==> src/rtl/mem_arb_pkg.sv <==
// mem_arb shared definitions: port-owner state encodings seen by both
// engines, burst size, and the watchdog counter width.
package mem_arb_pkg;

    typedef enum logic [1:0] {
        ARB_IDLE  = 2'b00,
        ARB_RD    = 2'b01,
        ARB_WR    = 2'b10,
        ARB_DRAIN = 2'b11
    } arb_state_e;

    localparam int BRST_WORDS = 64;
    localparam int WDT_W      = 13;

endpackage

==> src/rtl/arb_pick.sv <==
// Combinational selector for the next DRAM port owner, evaluated in IDLE.
// A pending write is forced once the read run has saturated.
module arb_pick (
    input  logic wr_req,
    input  logic rd_req,
    input  logic rd_urgent,
    input  logic rd_sat,
    input  logic last_rd,
    output logic pick_rd,
    output logic pick_wr
);

    always_comb begin
        pick_rd = 1'b0;
        pick_wr = 1'b0;
        priority case (1'b1)
            (wr_req && rd_sat):  pick_wr = 1'b1;
            rd_urgent:           pick_rd = 1'b1;
            (wr_req && last_rd): pick_wr = 1'b1;
            rd_req:              pick_rd = 1'b1;
            wr_req:              pick_wr = 1'b1;
            default:             ;
        endcase
    end

endmodule

==> src/rtl/mem_arb.sv <==
// DRAM command port arbiter between frame write and display read engines.
// Define MEM_ARB_WDT_EN to add the grant watchdog and sticky wdt_err.
module mem_arb
    import mem_arb_pkg::*;
#(
    parameter int RD_MAX_RUN = 4,
    parameter int GAP_CYC    = 2,
    parameter int WDT_CYC    = 4096
) (
    input  logic       cmd_clk,
    input  logic       mem_rst,
    input  logic       calib_done,
    input  logic       cmd_empty,
    input  logic       wr_req,
    input  logic       wr_done,
    input  logic       rd_req,
    input  logic       rd_urgent,
    input  logic       rd_done,
    output logic [1:0] arb_state,
    output logic       wr_probe,
    output logic       rd_probe,
    output logic       wdt_err,
    output logic [7:0] debug
);

    localparam int RUN_W = $clog2(RD_MAX_RUN + 1) + 1;
    localparam int GAP_W = $clog2(GAP_CYC) + 1;

    arb_state_e       state_q, state_d;
    logic             wr_probe_q, wr_probe_d;
    logic             rd_probe_q, rd_probe_d;
    logic [RUN_W-1:0] rd_run_q, rd_run_d;
    logic [GAP_W-1:0] gap_q, gap_d;
    logic             last_rd_q, last_rd_d;
    logic             wdt_err_q, wdt_err_d;
    logic [7:0]       debug_q, debug_d;
    logic             pick_rd, pick_wr, rd_sat;

`ifdef MEM_ARB_WDT_EN
    logic [WDT_W-1:0] wdt_q, wdt_d;
    logic             wdt_to;
    assign wdt_to = (wdt_q == WDT_W'(WDT_CYC - 1));
`endif

    assign rd_sat = (rd_run_q == RUN_W'(RD_MAX_RUN));

    arb_pick u_pick (
        .wr_req    (wr_req),
        .rd_req    (rd_req),
        .rd_urgent (rd_urgent),
        .rd_sat    (rd_sat),
        .last_rd   (last_rd_q),
        .pick_rd   (pick_rd),
        .pick_wr   (pick_wr)
    );

    always_comb begin
        state_d    = state_q;
        wr_probe_d = wr_probe_q;
        rd_probe_d = rd_probe_q;
        rd_run_d   = rd_run_q;
        gap_d      = gap_q;
        last_rd_d  = last_rd_q;
        wdt_err_d  = wdt_err_q;
`ifdef MEM_ARB_WDT_EN
        wdt_d      = wdt_q;
`endif
        unique case (state_q)
            ARB_IDLE: begin
`ifdef MEM_ARB_WDT_EN
                wdt_d = '0;
`endif
                if (calib_done && pick_rd) begin
                    state_d    = ARB_RD;
                    rd_probe_d = 1'b1;
                end else if (calib_done && pick_wr) begin
                    state_d    = ARB_WR;
                    wr_probe_d = 1'b1;
                end
            end
            ARB_RD: begin
                if (rd_done) begin
                    rd_probe_d = 1'b0;
                    state_d    = ARB_DRAIN;
                    gap_d      = GAP_W'(GAP_CYC - 1);
                    last_rd_d  = 1'b1;
                    if (!rd_sat) rd_run_d = rd_run_q + 1'b1;
                end
`ifdef MEM_ARB_WDT_EN
                else if (wdt_to) begin
                    rd_probe_d = 1'b0;
                    state_d    = ARB_DRAIN;
                    gap_d      = GAP_W'(GAP_CYC - 1);
                    wdt_err_d  = 1'b1;
                end else begin
                    wdt_d = wdt_q + 1'b1;
                end
`endif
            end
            ARB_WR: begin
                if (wr_done) begin
                    wr_probe_d = 1'b0;
                    state_d    = ARB_DRAIN;
                    gap_d      = GAP_W'(GAP_CYC - 1);
                    last_rd_d  = 1'b0;
                    rd_run_d   = '0;
                end
`ifdef MEM_ARB_WDT_EN
                else if (wdt_to) begin
                    wr_probe_d = 1'b0;
                    state_d    = ARB_DRAIN;
                    gap_d      = GAP_W'(GAP_CYC - 1);
                    wdt_err_d  = 1'b1;
                end else begin
                    wdt_d = wdt_q + 1'b1;
                end
`endif
            end
            ARB_DRAIN: begin
                // done levels are deliberately not looked at here
                if (gap_q != '0) gap_d = gap_q - 1'b1;
                else if (cmd_empty) state_d = ARB_IDLE;
            end
            default: state_d = ARB_IDLE;
        endcase
        debug_d = {wdt_err_d, rd_urgent, wr_req, rd_req,
                   rd_run_d[1:0], state_d};
    end

    always_ff @(posedge cmd_clk) begin
        if (mem_rst) begin
            state_q    <= ARB_IDLE;
            wr_probe_q <= 1'b0;
            rd_probe_q <= 1'b0;
            rd_run_q   <= '0;
            gap_q      <= '0;
            last_rd_q  <= 1'b0;
            wdt_err_q  <= 1'b0;
            debug_q    <= '0;
        end else begin
            state_q    <= state_d;
            wr_probe_q <= wr_probe_d;
            rd_probe_q <= rd_probe_d;
            rd_run_q   <= rd_run_d;
            gap_q      <= gap_d;
            last_rd_q  <= last_rd_d;
            wdt_err_q  <= wdt_err_d;
            debug_q    <= debug_d;
        end
    end

`ifdef MEM_ARB_WDT_EN
    always_ff @(posedge cmd_clk) begin
        if (mem_rst) wdt_q <= '0;
        else         wdt_q <= wdt_d;
    end
`endif

    assign arb_state = state_q;
    assign wr_probe  = wr_probe_q;
    assign rd_probe  = rd_probe_q;
    assign wdt_err   = wdt_err_q;
    assign debug     = debug_q;

endmodule

==> config.mk <==
export PLATFORM = asap7
export DESIGN_NAME = mem_arb
export DESIGN_NICKNAME = d
export VERILOG_FILES = /design/src/rtl/mem_arb_pkg.sv /design/src/rtl/arb_pick.sv /design/src/rtl/mem_arb.sv
export SDC_FILE = /design/constraint.sdc
export NUM_CORES = 1
export LEC_CHECK = 0
export CORE_MARGIN = 3
export CORE_UTILIZATION = 45
export CORNER = BC
export DETAILED_ROUTE_END_ITERATION = 6
export DONT_BUFFER_PORTS = 1
export HOLD_SLACK_MARGIN = 8.0
export PLACE_DENSITY = 0.64
export SYNTH_ARGS = -nofsm -noshare
export SYNTH_HDL_FRONTEND = slang
export SYNTH_HIERARCHICAL = 1
export SYNTH_MINIMUM_KEEP_SIZE = 0
export SYNTH_SLANG_ARGS = --single-unit
==> constraint.sdc <==
# times in ps, capacitances in fF
create_clock -name cmd_clk -period 297 [get_ports cmd_clk]
set_clock_uncertainty 10 [all_clocks]
set_input_delay 89.1 -clock cmd_clk [delete_from_list [all_inputs] [get_ports cmd_clk]]
set_output_delay 89.1 -clock cmd_clk [all_outputs]
set_load 2 [all_outputs]
==> asap7_excerpts/config.mk <==
# Excerpt of asap7/config.mk
# A value set with ?= is a default, which the design's own settings replace.
export DONT_USE_CELLS          = *x1p*_ASAP7* *xp*_ASAP7*
export DONT_USE_CELLS          += SDF* ICG*
export IO_PLACER_H             ?= M4
export IO_PLACER_V             ?= M5
export MIN_ROUTING_LAYER       ?= M2
export MIN_CLK_ROUTING_LAYER   ?= M4
export MAX_ROUTING_LAYER       ?= M7
==> asap7_excerpts/tech.lef <==
# Excerpt of asap7/lef/asap7_tech_1x_201209.lef
LAYER M1
  TYPE ROUTING ;
  DIRECTION VERTICAL ;
  PITCH 0.036 ;
  WIDTH 0.018 ;
END M1
LAYER M2
  TYPE ROUTING ;
  DIRECTION HORIZONTAL ;
  WIDTH 0.018 ;
  PITCH 0.045 0.036 ;
END M2
LAYER M3
  TYPE ROUTING ;
  DIRECTION VERTICAL ;
  PITCH 0.036 ;
  WIDTH 0.018 ;
END M3
LAYER M4
  TYPE ROUTING ;
  DIRECTION HORIZONTAL ;
  PITCH 0.048 ;
  WIDTH 0.024 ;
END M4
LAYER M5
  TYPE ROUTING ;
  DIRECTION VERTICAL ;
  PITCH 0.048 ;
  WIDTH 0.024 ;
END M5
LAYER M6
  TYPE ROUTING ;
  DIRECTION HORIZONTAL ;
  PITCH 0.064 ;
  WIDTH 0.032 ;
END M6
LAYER M7
  TYPE ROUTING ;
  DIRECTION VERTICAL ;
  PITCH 0.064 ;
  WIDTH 0.032 ;
  TYPE ROUTING ;
  DIRECTION VERTICAL ;
END M7
# Excerpt of asap7/lef/asap7sc7p5t_28_R_1x_220121a.lef
SITE asap7sc7p5t
  CLASS CORE ;
  SIZE 0.054 BY 0.270 ;
END asap7sc7p5t
==> asap7_excerpts/setRC.tcl <==
# Excerpt of asap7/setRC.tcl
# kohm/um and fF/um, for estimates until the routed wires are extracted.
set_layer_rc -layer M2 -resistance 4.62311E-02 -capacitance 1.84542E-01
set_layer_rc -layer M3 -resistance 3.63251E-02 -capacitance 1.53955E-01
set_layer_rc -layer M4 -resistance 2.03083E-02 -capacitance 1.89434E-01
set_layer_rc -layer M5 -resistance 1.93005E-02 -capacitance 1.71593E-01
set_layer_rc -layer M6 -resistance 1.18619E-02 -capacitance 1.76146E-01
set_layer_rc -layer M7 -resistance 1.25311E-02 -capacitance 1.47030E-01
set_wire_rc -signal -resistance 3.23151E-02 -capacitance 1.73323E-01
set_wire_rc -clock -resistance 5.13971E-02 -capacitance 1.44549E-01
==> asap7_excerpts/cells.lib <==
/* An excerpt, not the whole library; the values are those that the flow read. It holds, for a
   selection of cell families, the type with the most total area after synthesis of the first run.
   It also covers part of the worst setup path after synthesis of the first run. Some of that path's
   arcs have their delay table, in full. Where several tables fit an arc's edges, the slowest sets
   its delay; tables that set no delay on this path are left out. All files have the units and
   conditions of the first. Other cells, attributes and tables are omitted. */
/* asap7/lib/NLDM/asap7sc7p5t_AO_RVT_FF_nldm_211120.lib.gz */
library (asap7sc7p5t_AO_RVT_FF_nldm_211120) {
  delay_model : table_lookup;
  capacitive_load_unit (1,ff);
  leakage_power_unit : "1pW";
  time_unit : "1ps";
  voltage_unit : "1V";
  nom_temperature : 0;
  nom_voltage : 0.77;
  operating_conditions (PVT_0P77V_0C) {
    process : 1;
    temperature : 0;
    voltage : 0.77;
  }
  lu_table_template (delay_template_7x7_x1) {
    variable_1 : input_net_transition;
    variable_2 : total_output_net_capacitance;
  }
  cell (AO21x1_ASAP7_75t_R) {
    area : 0.08748;
    leakage_power () {
      value : 82.0151;
    }
    pin (Y) {
      direction : output;
      function : "(A1 * A2) + (B)";
    }
    pin (A1) {
      direction : input;
      capacitance : 0.620008;
    }
    pin (A2) {
      direction : input;
      capacitance : 0.634173;
    }
    pin (B) {
      direction : input;
      capacitance : 0.634463;
    }
  }
  cell (AOI22x1_ASAP7_75t_R) {
    area : 0.1458;
    pin (Y) {
      direction : output;
      function : "(!A1 * !B1) + (!A1 * !B2) + (!A2 * !B1) + (!A2 * !B2)";
      timing () {
        related_pin : "B1";
        timing_sense : negative_unate;
        timing_type : combinational;
        when : "(!A1 * A2 * B2)";
        cell_rise (delay_template_7x7_x1) {
          index_1 ("5, 10, 20, 40, 80, 160, 320");
          index_2 ("0.72, 1.44, 2.88, 5.76, 11.52, 23.04, 46.08");
          values ( \
            "9.34232, 11.2018, 14.8912, 22.2133, 36.8009, 65.9576, 124.232", \
            "10.5773, 12.4419, 16.1565, 23.4843, 38.0849, 67.2345, 125.506", \
            "12.6833, 14.7445, 18.5666, 25.919, 40.5605, 69.7444, 128.025", \
            "15.7451, 18.2002, 22.6703, 30.6027, 45.394, 74.5729, 132.813", \
            "20.14, 23.2298, 28.5392, 38.1786, 54.736, 84.2005, 142.739", \
            "26.7339, 30.5944, 37.344, 49.2825, 68.9387, 102.392, 162.352", \
            "37.0937, 41.9994, 50.633, 65.3284, 90.0051, 130.043, 198.994" \
          );
        }
      }
    }
    pin (A1) {
      direction : input;
      capacitance : 1.19891;
    }
    pin (A2) {
      direction : input;
      capacitance : 1.33496;
    }
    pin (B1) {
      direction : input;
      capacitance : 1.10319;
    }
    pin (B2) {
      direction : input;
      capacitance : 1.24856;
    }
  }
}
/* asap7/lib/NLDM/asap7sc7p5t_INVBUF_RVT_FF_nldm_220122.lib.gz */
library (asap7sc7p5t_INVBUF_RVT_FF_nldm_211120) {
  lu_table_template (delay_template_7x7_x1) {
    variable_1 : input_net_transition;
    variable_2 : total_output_net_capacitance;
  }
  cell (INVx1_ASAP7_75t_R) {
    area : 0.04374;
    leakage_power () {
      value : 32.6162;
    }
    pin (Y) {
      direction : output;
      function : "!A";
      timing () {
        related_pin : "A";
        timing_sense : negative_unate;
        timing_type : combinational;
        cell_fall (delay_template_7x7_x1) {
          index_1 ("5, 10, 20, 40, 80, 160, 320");
          index_2 ("0.72, 1.44, 2.88, 5.76, 11.52, 23.04, 46.08");
          values ( \
            "4.69356, 6.37879, 9.72935, 16.3992, 29.7051, 56.2699, 109.458", \
            "5.91043, 7.93671, 11.3697, 17.9746, 31.2557, 57.8164, 110.967", \
            "7.4414, 10.1602, 14.3589, 21.2492, 34.4354, 61.0358, 114.182", \
            "9.35102, 13.0167, 18.6943, 27.2499, 40.9069, 67.4718, 120.526", \
            "11.6061, 16.525, 24.021, 35.6269, 53.035, 80.1167, 133.667", \
            "14.0438, 20.6049, 30.6629, 45.8437, 69.4384, 104.651, 159.314", \
            "15.9662, 24.7547, 38.2493, 58.9832, 90.5531, 137.12, 207.424" \
          );
        }
      }
    }
    pin (A) {
      direction : input;
      capacitance : 0.683716;
    }
  }
}
/* asap7/lib/NLDM/asap7sc7p5t_OA_RVT_FF_nldm_211120.lib.gz */
library (asap7sc7p5t_OA_RVT_FF_nldm_211120) {
  cell (OA21x2_ASAP7_75t_R) {
    area : 0.10206;
    leakage_power () {
      value : 118.393;
    }
    pin (Y) {
      direction : output;
      function : "(A1 * B) + (A2 * B)";
    }
    pin (A1) {
      direction : input;
      capacitance : 0.618357;
    }
    pin (A2) {
      direction : input;
      capacitance : 0.64849;
    }
    pin (B) {
      direction : input;
      capacitance : 0.636321;
    }
  }
}
/* asap7/lib/NLDM/asap7sc7p5t_SIMPLE_RVT_FF_nldm_211120.lib.gz */
library (asap7sc7p5t_SIMPLE_RVT_FF_nldm_250407) {
  lu_table_template (delay_template_7x7) {
    variable_1 : input_net_transition;
    variable_2 : total_output_net_capacitance;
  }
  cell (AND2x2_ASAP7_75t_R) {
    area : 0.08748;
    cell_leakage_power : 91.3895;
    leakage_power () {
      value : 91.3895;
    }
    pin (Y) {
      direction : output;
      function : "(A * B)";
    }
    pin (A) {
      direction : input;
      capacitance : 0.565527;
    }
    pin (B) {
      direction : input;
      capacitance : 0.577011;
    }
  }
  cell (AND3x1_ASAP7_75t_R) {
    area : 0.08748;
    pin (Y) {
      direction : output;
      function : "(A * B * C)";
      timing () {
        related_pin : "C";
        timing_sense : positive_unate;
        timing_type : combinational;
        cell_rise (delay_template_7x7) {
          index_1 ("5, 10, 20, 40, 80, 160, 320");
          index_2 ("0.72, 1.44, 2.88, 5.76, 11.52, 23.04, 46.08");
          values ( \
            "17.1344, 19.7394, 24.1915, 32.1907, 47.435, 77.6336, 137.918", \
            "17.804, 20.4043, 24.8589, 32.8505, 48.1122, 78.3154, 138.603", \
            "19.0026, 21.6116, 26.0782, 34.0846, 49.3432, 79.5548, 139.834", \
            "20.7297, 23.4116, 27.9541, 36.0842, 51.4143, 81.6178, 141.896", \
            "23.4045, 26.1564, 30.7353, 38.9204, 54.353, 84.6764, 144.965", \
            "27.0181, 29.9648, 34.7576, 43.1155, 58.604, 88.9535, 149.403", \
            "31.4445, 34.7351, 39.9432, 48.6956, 64.5387, 95.1238, 155.654" \
          );
        }
      }
    }
    pin (A) {
      direction : input;
      capacitance : 0.653322;
    }
    pin (B) {
      direction : input;
      capacitance : 0.612447;
    }
    pin (C) {
      direction : input;
      capacitance : 0.645417;
    }
  }
}
/* asap7/lib/NLDM/asap7sc7p5t_SEQ_RVT_FF_nldm_220123.lib */
library (asap7sc7p5t_SEQ_RVT_FF_nldm_220123) {
  cell (DFFHQNx1_ASAP7_75t_R) {
    area : 0.2916;
    leakage_power () {
      value : 150.698;
    }
    pin (QN) {
      direction : output;
      function : "IQN";
    }
    pin (CLK) {
      direction : input;
      capacitance : 0.52201;
    }
    pin (D) {
      direction : input;
      capacitance : 0.62135;
    }
    ff (IQN,IQNN) {
      clocked_on : "CLK";
      next_state : "!D";
    }
  }
}
Yosys cells after proc, flatten, opt, wreduce, memory -nomap -nowiden
Index checks and enable logic that the tools add are counted.

Bits in registers: 18. Output and inout bits: 13. Word-level logic and storage cells: 69.

Add/sub/neg operators: 2. Muxes and demuxes: 33. Equal/unequal tests: 11. Reduce and logical (&&, ||, !) cells: 15.

Operators by type and width (number): 2-bit 2-to-1 mux (9); 1-bit 2-to-1 mux (15); 2-bit != test, second input constant (7); 4-bit 2-to-1 mux (3); 4-bit AND reduction (3); 2-bit one-hot mux with 4 select lines (1); 4-bit one-hot mux with 2 select lines (1); 2-bit nonzero test (4); 1-bit one-hot mux with 2 select lines (3); 2-bit one-hot mux with 3 select lines (1); 3-bit AND reduction (2); 4-bit by 1-bit adder with 4-bit output, second input constant (1); 2-bit equality test, second input constant (2); 4-bit by 3-bit equality test with 1-bit output, second input constant (1); 1-bit logical AND (4); 3-bit nonzero test (1); 2-bit by 1-bit equality test with 1-bit output, second input constant (1); 2-bit zero test (1); 2-bit by 1-bit subtractor with 2-bit output, second input constant (1).

Logic depth before layout (Yosys ltp)
Gate-level depths: netlist of the first run.

Depth in word-level cells: 9. Mapped depth: 10. Mapped depth without buffers: 9.

Cells and area by module
The synthesis of the first run kept the hierarchy.

By module, submodules not included: mem_arb (instances 1, seq. area each 4.082 µm², cells each 97, area each 11.125 µm²); arb_pick (instances 1, seq. area each 0.000 µm², cells each 6, area each 0.554 µm²).

Worst setup path after synthesis of the first run
OpenSTA, ideal clock, no wires.

Path type: input to register. From: input rd_urgent. To: register state_q[0], in the netlist arb_state[0]. Data required time: 271.9 ps. Setup time: 15.1 ps. Arrival: 187.6 ps. Path slack: 84.4 ps. Stages on the path: 8. Buffers on the path: 0. Cell sequence: INVx2 AO21x1 AOI22x1 AND3x1 INVx1 AND3x1 OR3x1 INVx1.

RTL lines: start, declared (line mem_arb.sv:17) `input logic rd_urgent,`; 1-bit 2-to-1 mux (2 in series) (line arb_pick.sv:16) `priority case (1'b1)`; via pick_rd (line mem_arb.sv:37) `logic pick_rd, pick_wr, rd_sat;`; 1-bit logical AND (line mem_arb.sv:73) `if (calib_done && pick_rd) begin`; 2-bit 2-to-1 mux (line mem_arb.sv:73); 2-bit one-hot mux with 4 select lines (line mem_arb.sv:68) `unique case (state_q)`; end signal, assigned (line mem_arb.sv:141) `state_q <= state_d;`; end, declared (line mem_arb.sv:29) `arb_state_e state_q, state_d;`.

The timed path passes the listed nets, and every way through them passes these cells. A chain may end at the register's enable or synchronous reset.

Cells and area after synthesis of the first run, for the excerpt's cell types
Instances and area: DFFHQNx1 (number 14, total area 4.082 µm²); OA21x2 (number 10, total area 1.021 µm²); INVx1 (number 16, total area 0.700 µm²); AND2x2 (number 6, total area 0.525 µm²); AO21x1 (number 6, total area 0.525 µm²); AND3x1 (number 5, total area 0.437 µm²); AOI22x1 (number 1, total area 0.146 µm²); types not in the excerpt (18) (number 45, total area 4.243 µm²); total (number 103, total area 11.679 µm²).

Worst setup path after synthesis of the first run, arc by arc
OpenSTA, ideal clock, no wires.

Path type: input to register. Input arrival: 89.1 ps.

Arcs: INVx2 (pins A to Y, transitions rise to fall, input transition 0.0 ps, load capacitance 2.60 fF, cell delay 4.4 ps, arrival at the output 93.5 ps); AO21x1 (pins A2 to Y, transitions fall to fall, input transition 6.5 ps, load capacitance 1.10 fF, cell delay 15.1 ps, arrival at the output 108.6 ps); AOI22x1 (pins B1 to Y, transitions fall to rise, input transition 9.0 ps, load capacitance 2.32 fF, cell delay 14.5 ps, arrival at the output 123.1 ps); AND3x1 (pins C to Y, transitions rise to rise, input transition 21.4 ps, load capacitance 1.25 fF, cell delay 21.1 ps, arrival at the output 144.2 ps); INVx1 (pins A to Y, transitions rise to fall, input transition 12.4 ps, load capacitance 0.63 fF, cell delay 6.0 ps, arrival at the output 150.2 ps); AND3x1 (pins C to Y, transitions fall to fall, input transition 6.6 ps, load capacitance 0.65 fF, cell delay 11.8 ps, arrival at the output 161.9 ps); OR3x1 (pins C to Y, transitions fall to fall, input transition 5.9 ps, load capacitance 0.68 fF, cell delay 19.8 ps, arrival at the output 181.7 ps); INVx1 (pins A to Y, transitions fall to rise, input transition 8.4 ps, load capacitance 0.62 fF, cell delay 5.9 ps, arrival at the output 187.6 ps).

Arrival: 187.6 ps. Data required time: 271.9 ps. Path slack: 84.4 ps.

==> impl_metrics.json, run 1 <==
{
  "drt_iter0_markers": 11,
  "route.antenna.remaining_nets": 0,
  "reg2reg_setup_slack_ps": 92,
  "nets": 108,
  "finish.instance_area_um2": 12.0,
  "critPathCaptureType": "output port",
  "drv_cap": 0,
  "cts_root_buf": "BUFx2_ASAP7_75t_R",
  "placeableCoreArea_um2": 23.1,
  "grt_overflow": 0,
  "status": "completed",
  "dieArea_um2": 123,
  "timing.critical_path.slowest_cell_delay_ps": 62,
  "max_clock_freq_ghz": 4.68,
  "cts-hold-fix-buffers": 0,
  "totalWireLength_um": 225,
  "wp_buf_inv": 1,
  "cp.depth": 1,
  "timing.setup.tns_ps": 0,
  "clk_transition_reported_paths_ps": 18,
  "hold_class": "reg -> reg",
  "critPathKind": "reg -> out",
  "relSlewSlack_pct": 78.9,
  "worst_ir_drop_vdd_mv": 3.53,
  "synth_xor_area_share_pct": 0,
  "nFillCells": 127,
  "crit-reg2reg-launch": "rd_run_q[2]",
  "power.static_leakage_nw": 7.33,
  "port_buffers": 0,
  "post_synth_num_cell_types": 25,
  "grt_pass1_wl_um": 357,
  "routed_wire_length_per_instance_um": 1.72,
  "cts_resized": 0,
  "worst-endpoint-required_ps": 198,
  "synth_compound_gate_area_share_pct": 23.0,
  "hpwl_um": 193,
  "final_layout_size_suffix_gt1_share_pct": 28.9,
  "die_height_um": 11.1,
  "start_util_pct": 50.7,
  "num_rows": 17,
  "timing.critical_path.cells": "INVx4",
  "gr-usage-all-layers_pct": 2.33,
  "worst_setup_path_startpoint": "arb_state[0]",
  "finalCritPeriodShare_pct": 71.9,
  "report.final.hold_viol_count": 0,
  "ys_ff_latch": 14,
  "antenna-diode-count": 0,
  "worst_path_dominant_cell_family": "flip-flops",
  "critical_path.endpoint": "debug[0]",
  "firstDrtPassIters": 2,
  "start_kind": "register",
  "rr_worst_depth": 9,
  "report.final.slew_viol_count": 0,
  "ys.warnings.count": 33,
  "synthesis.instances": 103,
  "die-width_um": 11.1,
  "asyncSetResetFlopFracSynth_pct": 0,
  "crit_path_max_fanout": 9,
  "reg2reg_to": "arb_state[0]",
  "h_tree_levels": 1,
  "route.detailed.vias_per_inst": 5.63,
  "avgSynthCellArea_um2": 0.113,
  "grt_max_degree": 10,
  "postPlaceCellArea_um2": 11.8,
  "powerDensity_nw_per_um2": 10900,
  "routed-via-count": 738,
  "numCtsBuffers": 3,
  "fin_crit_ps": 214,
  "grt_pass1_vias": 710,
  "ys_dominant_reg_cell": "DFFHQNx1_ASAP7_75t_R",
  "worstMarginPinSlew_ps": 67.6,
  "mappedNetlistArea_um2": 11.7,
  "post_cts_setup_buffers": 0,
  "drt_drc_violations_left": 0,
  "worstSkewPairLatency_ps": 31,
  "mostFrequentLayoutCells": "INVx1_ASAP7_75t_R, DFFHQNx1_ASAP7_75t_R, OA21x2_ASAP7_75t_R",
  "setup_viol": 0,
  "area_growth_pct": 3.12,
  "data_arrival_time_at_the_worst_slack_endpoint_ps": 114,
  "sequential_element_share_of_the_synthesized_area_pct": 35.0,
  "numClockSinks": 14,
  "yosys.area_share.adder_pct": 0,
  "synth-simple-area-share_pct": 25.3,
  "critical-path-slowest-cell": "DFFHQNx1_ASAP7_75t_R",
  "max_root_sink_buffers": 2,
  "clock_tree_from_tritoncts": "done",
  "gp_congestion": 0.451,
  "mostFrequentLayoutCell": "INVx1_ASAP7_75t_R",
  "number_of_top_level_design_ports": 22,
  "unrepaired_setup_endpoints_after_global_routing": "no",
  "dominant_combinational_cell_family_by_area_after_synthesis": "simple AND/OR/NAND/NOR gates"
}
==> synthesized netlist by cell type, types with 3 or more instances <==
cell type | number | area share (%)
AND4x1_ASAP7_75t_R | 3 | 2.6
AND2x2_ASAP7_75t_R | 6 | 4.5
NAND2x1_ASAP7_75t_R | 5 | 3.7
AOI21x1_ASAP7_75t_R | 3 | 3.0
INVx1_ASAP7_75t_R | 16 | 6.0
DFFHQNx1_ASAP7_75t_R | 14 | 35
AND3x1_ASAP7_75t_R | 5 | 3.7
AO21x1_ASAP7_75t_R | 6 | 4.5
OR3x1_ASAP7_75t_R | 5 | 3.7
BUFx2_ASAP7_75t_R | 7 | 4.4
NOR2x1_ASAP7_75t_R | 5 | 3.7
OA21x2_ASAP7_75t_R | 10 | 8.7
==> report_power, final <==
part | switching [mW] | internal, mW | total [mW]
registers | 0.00280 | 0.0740 | 0.0768
logic | 0.0100 | 0.00904 | 0.0191
clock network | 0.0217 | 0.0137 | 0.0354
total | 0.0345 | 0.0967 | 0.131
==> routing by layer <==
metal / track usage (%) / wire length [um] / vias to the layer above
M1: - / - / 313
M2: 4.50 / 84 / 366
M3: 3.15 / 78 / 42
M4: 3.12 / 49 / 17
M5: 1.05 / 13 / 0
M6: 0 / 0 / 0
M7: 0 / 0 / -
==> through the flow <==
step	std cells	worst slack [ps]	hold WS (ps)	power [mW]	utilization, %
after floorplan	104	84.4	32.5	0.100	-
after global placement	128	81.0	33.5	0.0985	51.3
after detailed placement	128	80.8	34.4	0.0986	51.3
after CTS	131	82.2	34.5	0.132	52.2
after global routing	131	78.0	35.8	0.135	52.2
final	131	83.5	34.5	0.131	52.2
==> flip-flops by register name (all words and copies together), names as in the netlist <==
| register | count |
|---|---|
| rd_run_q | 3 |
| gap_q | 2 |
| debug | 5 |
| wr_probe | 1 |
| arb_state | 1 |
| last_rd_q | 1 |
| rd_probe | 1 |
==> cell families after synthesis <==
| family | count (synthesis) |
|---|---|
| simple gates | 33 |
| buf+inv | 30 |
| compound gates | 25 |
| flops | 14 |
| other cells | 1 |
==> area by class of cell <==
cell class / count / area, um2 / share of cell area [%]
clock buffers: 3 / 0.219 / 1.82
inverters: 20 / 1.02 / 8.47
flip-flops and latches: 14 / 4.08 / 33.9
multi-input cells: 58 / 5.64 / 46.9
tie cells: 2 / 0.0875 / 0.726
well taps: 34 / 0.991 / 8.23
==> how the worst min path moves through the flow <==
stage	depth (start not counted)	end	from	slack [ps]
after CTS	2	gap_q[1]	gap_q[1]	35
final	2	gap_q[1]	gap_q[1]	35
after floorplan	2	gap_q[1]	gap_q[1]	32
after detailed placement	2	gap_q[1]	gap_q[1]	34
after global placement	2	gap_q[1]	gap_q[1]	33
after global routing	2	gap_q[1]	gap_q[1]	36
Note: power is estimated with default switching activity, not from simulation.
==> inputs of run 2 (changes only) <==
- clock period: 297 -> 215 ps (I/O delays scaled with it)
==> run 2 against run 1 <==
  * Clock power increased by 79%
  * Design area increased by 3.9%
  * Sequential share of layout area shrank 1.3 points
  * Worst setup slack worse by 60 ps
  * Count of clock-buffer cells in the layout grew 1
  * Global-route usage barely moved
  * Worst hold slack got worse by 20 ps
  * Final cell count up 3.8%
  * Combinational power grew 45%
  * Sequential cell count stayed put
  * Routed wire length rose by 2.2%
  * Non-clock buffer count up 4
  * Critical endpoint unchanged
==> impl_metrics.json, run 2 (same netlist as run 1, synthesis figures left out) <==
{
  "status": "completed",
  "relSlewSlack_pct": 79.7,
  "setup_viol": 0,
  "numCtsBuffers": 3,
  "postPlaceCellArea_um2": 12.2,
  "internal_power_mw": 0.145,
  "finalCritPeriodShare_pct": 89.3,
  "grt_pass1_wl_um": 358,
  "report.final.slew_viol_count": 0,
  "worstSkewPairLatency_ps": 32,
  "start_util_pct": 50.7,
  "routed-via-count": 807,
  "hpwl_um": 195,
  "drt_drc_violations_left": 0,
  "dr.max_layer_used": "M5",
  "drt_iter0_markers": 12,
  "timing.critical_path.cells": "INVx4",
  "sw_ratio_pct": 26.1,
  "critical-path-slowest-cell": "DFFHQNx1_ASAP7_75t_R",
  "pwr-share-clk_pct": 32.3,
  "area_growth_pct": 7.11,
  "cts_root_buf": "BUFx2_ASAP7_75t_R",
  "clk_transition_reported_paths_ps": 22,
  "final_layout_size_suffix_gt1_share_pct": 32.4,
  "clock_tree_from_tritoncts": "done",
  "seq_power_share_pct": 53.6,
  "placeableCoreArea_um2": 23.1,
  "largest_reg_flops": 5,
  "m3_length_um": 86,
  "h_tree_levels": 1,
  "totalWireLength_um": 230,
  "rr_worst_depth": 9,
  "powerDensity_nw_per_um2": 15700,
  "hold_class": "in -> reg",
  "setup_slack_ps": 23.0,
  "grt_pass1_vias": 737,
  "cts-hold-fix-buffers": 0,
  "route.antenna.remaining_nets": 0,
  "nets": 112,
  "max_clock_freq_ghz": 5.21,
  "route.detailed.vias_per_inst": 5.93,
  "numClockSinks": 14,
  "data_arrival_time_at_the_worst_slack_endpoint_ps": 117,
  "start_kind": "register",
  "gr-usage-all-layers_pct": 2.31,
  "worst-endpoint-required_ps": 141,
  "m4_wirelength_um": 39,
  "grt_overflow": 0,
  "critical_path.endpoint": "debug[0]",
  "crit-reg2reg-launch": "rd_run_q[2]",
  "num_rows": 17,
  "drv_cap": 0,
  "reg2reg_setup_slack_ps": 28,
  "gp_congestion": 0.453,
  "worst_setup_path_startpoint": "arb_state[0]",
  "power.static_leakage_nw": 7.97,
  "routed_wire_length_per_instance_um": 1.69,
  "number_of_top_level_design_ports": 22,
  "max_root_sink_buffers": 2,
  "mostFrequentLayoutCells": "INVx1_ASAP7_75t_R, DFFHQNx1_ASAP7_75t_R, OA21x2_ASAP7_75t_R",
  "report.final.hold_viol_count": 0,
  "finish.instance_area_um2": 12.5,
  "power.combinational.fraction_pct": 14.1,
  "antenna-diode-count": 0,
  "port_buffers": 0,
  "grt_max_degree": 10,
  "firstDrtPassIters": 4,
  "cts_resized": 0,
  "mostFrequentLayoutCell": "INVx1_ASAP7_75t_R",
  "wp_buf_inv": 1,
  "fin_crit_ps": 192,
  "timing.setup.tns_ps": 0,
  "worst_path_dominant_cell_family": "flip-flops",
  "post_cts_setup_buffers": 0,
  "worst_ir_drop_vdd_mv": 6.11,
  "reg2reg_to": "arb_state[0]",
  "critPathKind": "reg -> out",
  "die_height_um": 11.1,
  "critPathCaptureType": "output port",
  "route.layer.m2.wl_um": 96,
  "cp.depth": 1,
  "dieArea_um2": 123,
  "worstMarginPinSlew_ps": 64.8,
  "crit_path_max_fanout": 9,
  "die-width_um": 11.1,
  "net-switching-power_mw": 0.0513,
  "pre_cts_slack_ps": 23.3,
  "unrepaired_setup_endpoints_after_global_routing": "no",
  "timing.critical_path.slowest_cell_delay_ps": 63
}
[run 2: changes by cell type in the layout (fill, tap and decap cells not counted), sizes merged]
cell,change
BUF,+5
[run 2: area by class of cell]
| type | count | area, um2 |
|---|---|---|
| fillers | 134 | 10.5 |
| multi-input cells | 58 | 5.64 |
| flip-flops and latches | 14 | 4.08 |
| inverters | 20 | 1.02 |
| well taps | 34 | 0.991 |
| repair buffers | 4 | 0.350 |
| clock buffers | 4 | 0.335 |
| tie cells | 2 | 0.0875 |
[run 2: through the flow]
stage / utilization (%) / cells / hold WS, ps / total power [mW]
final: 54.3 / 136 / 14.5 / 0.196
after global routing: 54.3 / 136 / 13.1 / 0.202
after CTS: 54.3 / 136 / 14.0 / 0.198
after detailed placement: 52.8 / 132 / 35.4 / 0.137
after global placement: 52.8 / 132 / 33.3 / 0.137
after floorplan: - / 104 / 32.5 / 0.138
[run 2: how the worst min path moves through the flow]
stage	slack, ps	from	cells past startpoint	endpoint
6_report	14	mem_rst	1	rd_run_q[0]
5_1_grt	13	mem_rst	1	rd_run_q[0]
4_1_cts	14	mem_rst	1	rd_run_q[0]
3_5_place_dp	35	gap_q[1]	2	gap_q[1]
3_3_place_gp	33	gap_q[1]	2	gap_q[1]
2_1_floorplan	32	gap_q[1]	2	gap_q[1]
[run 2: layer usage]
metal | vias up | GRT usage (%)
M1 | 322 | -
M2 | 421 | 4.86
M3 | 52 | 3.55
M4 | 12 | 2.53
M5 | 0 | 0.589
M6 | 0 | 0
M7 | - | 0
[run 2: power groups by stage]
stage	sequential, mW	clock, mW	combinational [mW]
after floorplan	0.108	0	0.0306
after detailed placement	0.109	0	0.0280
after global placement	0.109	0	0.0278
after CTS	0.105	0.0645	0.0280
final	0.105	0.0633	0.0277
after global routing	0.105	0.0677	0.0294
==> inputs of run 3 (changes only) <==
- PLACE_DENSITY: 0.64 -> 0.63
==> run 3 against run 2 <==
  * Sequential share of layout area rose by 0.31 points
  * Sequential power barely moved
  * Critical path depth did not move
  * Largest cell class unchanged
  * Worst setup slack improved by 0.91 ps
  * Count of clock-buffer cells in the layout fell by 1
  * Total power fell by 6.5%
  * Global-route usage rose by 0.079 points
  * Fmax rose by 0.48%
  * First-iteration DRC count fell by 33%
  * Core utilization fell by 0.51 points
  * Highest routed layer unchanged
==> impl_metrics.json, run 3 (same netlist as run 1, synthesis figures left out) <==
{
  "h_tree_levels": 1,
  "hold_class": "in -> reg",
  "cts-hold-fix-buffers": 0,
  "firstDrtPassIters": 2,
  "timing.critical_path.cells": "INVx4",
  "worst_setup_path_startpoint": "arb_state[0]",
  "dieArea_um2": 123,
  "hold_path_depth": 1,
  "max_clock_freq_ghz": 5.23,
  "clk_transition_reported_paths_ps": 18,
  "hpwl_um": 197,
  "worst-endpoint-required_ps": 141,
  "gr-usage-all-layers_pct": 2.39,
  "cts_root_buf": "BUFx2_ASAP7_75t_R",
  "drv_cap": 0,
  "start_kind": "register",
  "route.detailed.vias_per_inst": 5.66,
  "hp-start": "mem_rst",
  "powerDensity_nw_per_um2": 14800,
  "num_rows": 17,
  "antenna-diode-count": 0,
  "mostFrequentLayoutCells": "INVx1_ASAP7_75t_R, DFFHQNx1_ASAP7_75t_R, OA21x2_ASAP7_75t_R",
  "relSlewSlack_pct": 79.6,
  "power.static_leakage_nw": 7.88,
  "crit-reg2reg-launch": "rd_run_q[2]",
  "timing.setup.tns_ps": 0,
  "worstMarginPinSlew_ps": 65.3,
  "critical-path-slowest-cell": "DFFHQNx1_ASAP7_75t_R",
  "start_util_pct": 50.7,
  "port_buffers": 0,
  "setup_viol": 0,
  "worstSkewPairLatency_ps": 31,
  "worst_ir_drop_vdd_mv": 5.02,
  "number_of_top_level_design_ports": 22,
  "critPathCaptureType": "output port",
  "largest_reg_flops": 5,
  "finish.instance_area_um2": 12.4,
  "grt_pass1_wl_um": 363,
  "final_layout_size_suffix_gt1_share_pct": 31.7,
  "worst_path_dominant_cell_family": "flip-flops",
  "nets": 112,
  "routed-via-count": 764,
  "grt_pass1_vias": 726,
  "nFillCells": 140,
  "die_height_um": 11.1,
  "numCtsBuffers": 3,
  "fin_crit_ps": 191,
  "grt_max_degree": 10,
  "routed_wire_length_per_instance_um": 1.76,
  "die-width_um": 11.1,
  "critPathKind": "reg -> out",
  "postPlaceCellArea_um2": 12.2,
  "data_arrival_time_at_the_worst_slack_endpoint_ps": 117,
  "finalCritPeriodShare_pct": 88.9,
  "route.antenna.remaining_nets": 0,
  "numClockSinks": 14,
  "totalWireLength_um": 237,
  "post-route-util_pct": 53.8,
  "drt_iter0_markers": 8,
  "reg2reg_setup_slack_ps": 26,
  "report.final.hold_viol_count": 0,
  "mostFrequentLayoutCell": "INVx1_ASAP7_75t_R",
  "post_cts_setup_buffers": 0,
  "reg2reg_to": "arb_state[0]",
  "unrepaired_setup_endpoints_after_global_routing": "no",
  "timing.critical_path.slowest_cell_delay_ps": 63,
  "placeableCoreArea_um2": 23.1,
  "rr_worst_depth": 9,
  "crit_path_max_fanout": 9,
  "drt_drc_violations_left": 0,
  "cts_resized": 0,
  "report.final.slew_viol_count": 0,
  "status": "completed",
  "area_growth_pct": 6.11,
  "gp_congestion": 0.452,
  "critical_path.endpoint": "arb_state[0]",
  "cp.depth": 1,
  "wp_buf_inv": 1,
  "clock_tree_from_tritoncts": "done",
  "grt_overflow": 0,
  "max_root_sink_buffers": 2
}
run 3: cell types whose count changed in the layout (fill, tap and decap cells not counted), sizes merged:
cell	delta
BUF	-1
run 3: how the worst min path moves through the flow:
stage / end
floorplan: gap_q[1]
global placement: gap_q[1]
detailed placement: gap_q[1]
CTS: debug[3]
global route: rd_run_q[0]
finish: debug[3]
run 3: report_power, final:
group          internal [mW]  switching [mW]
registers              0.102         0.00320
clock network         0.0190          0.0313
logic                 0.0130          0.0148
total                  0.134          0.0493
run 3: through the flow:
stage	total power, mW	std cells	hold slack, ps	setup WS, ps
2_1_floorplan	0.138	104	32.5	8.55
3_3_place_gp	0.137	132	34.0	23.8
3_5_place_dp	0.137	132	34.1	22.0
4_1_cts	0.185	135	14.5	24.9
5_1_grt	0.189	135	13.6	19.3
6_report	0.183	135	14.9	23.9
run 3: metal layers:
layer	global-route usage (%)	wire length, um	vias up
M1	-	-	321
M2	5.06	97	385
M3	3.40	84	44
M4	2.44	44	14
M5	1.11	11	0
M6	0	0	0
M7	0	0	-
run 3: final cells by class:
cell class	count	area, um2	share of cell area [%]
tap	34	0.991	8.00
inverter	20	1.02	8.24
timing repair buffer	4	0.350	2.82
clock buffer	3	0.219	1.76
multi-input combinational	58	5.64	45.5
tie	2	0.0875	0.706
sequential	14	4.08	32.9
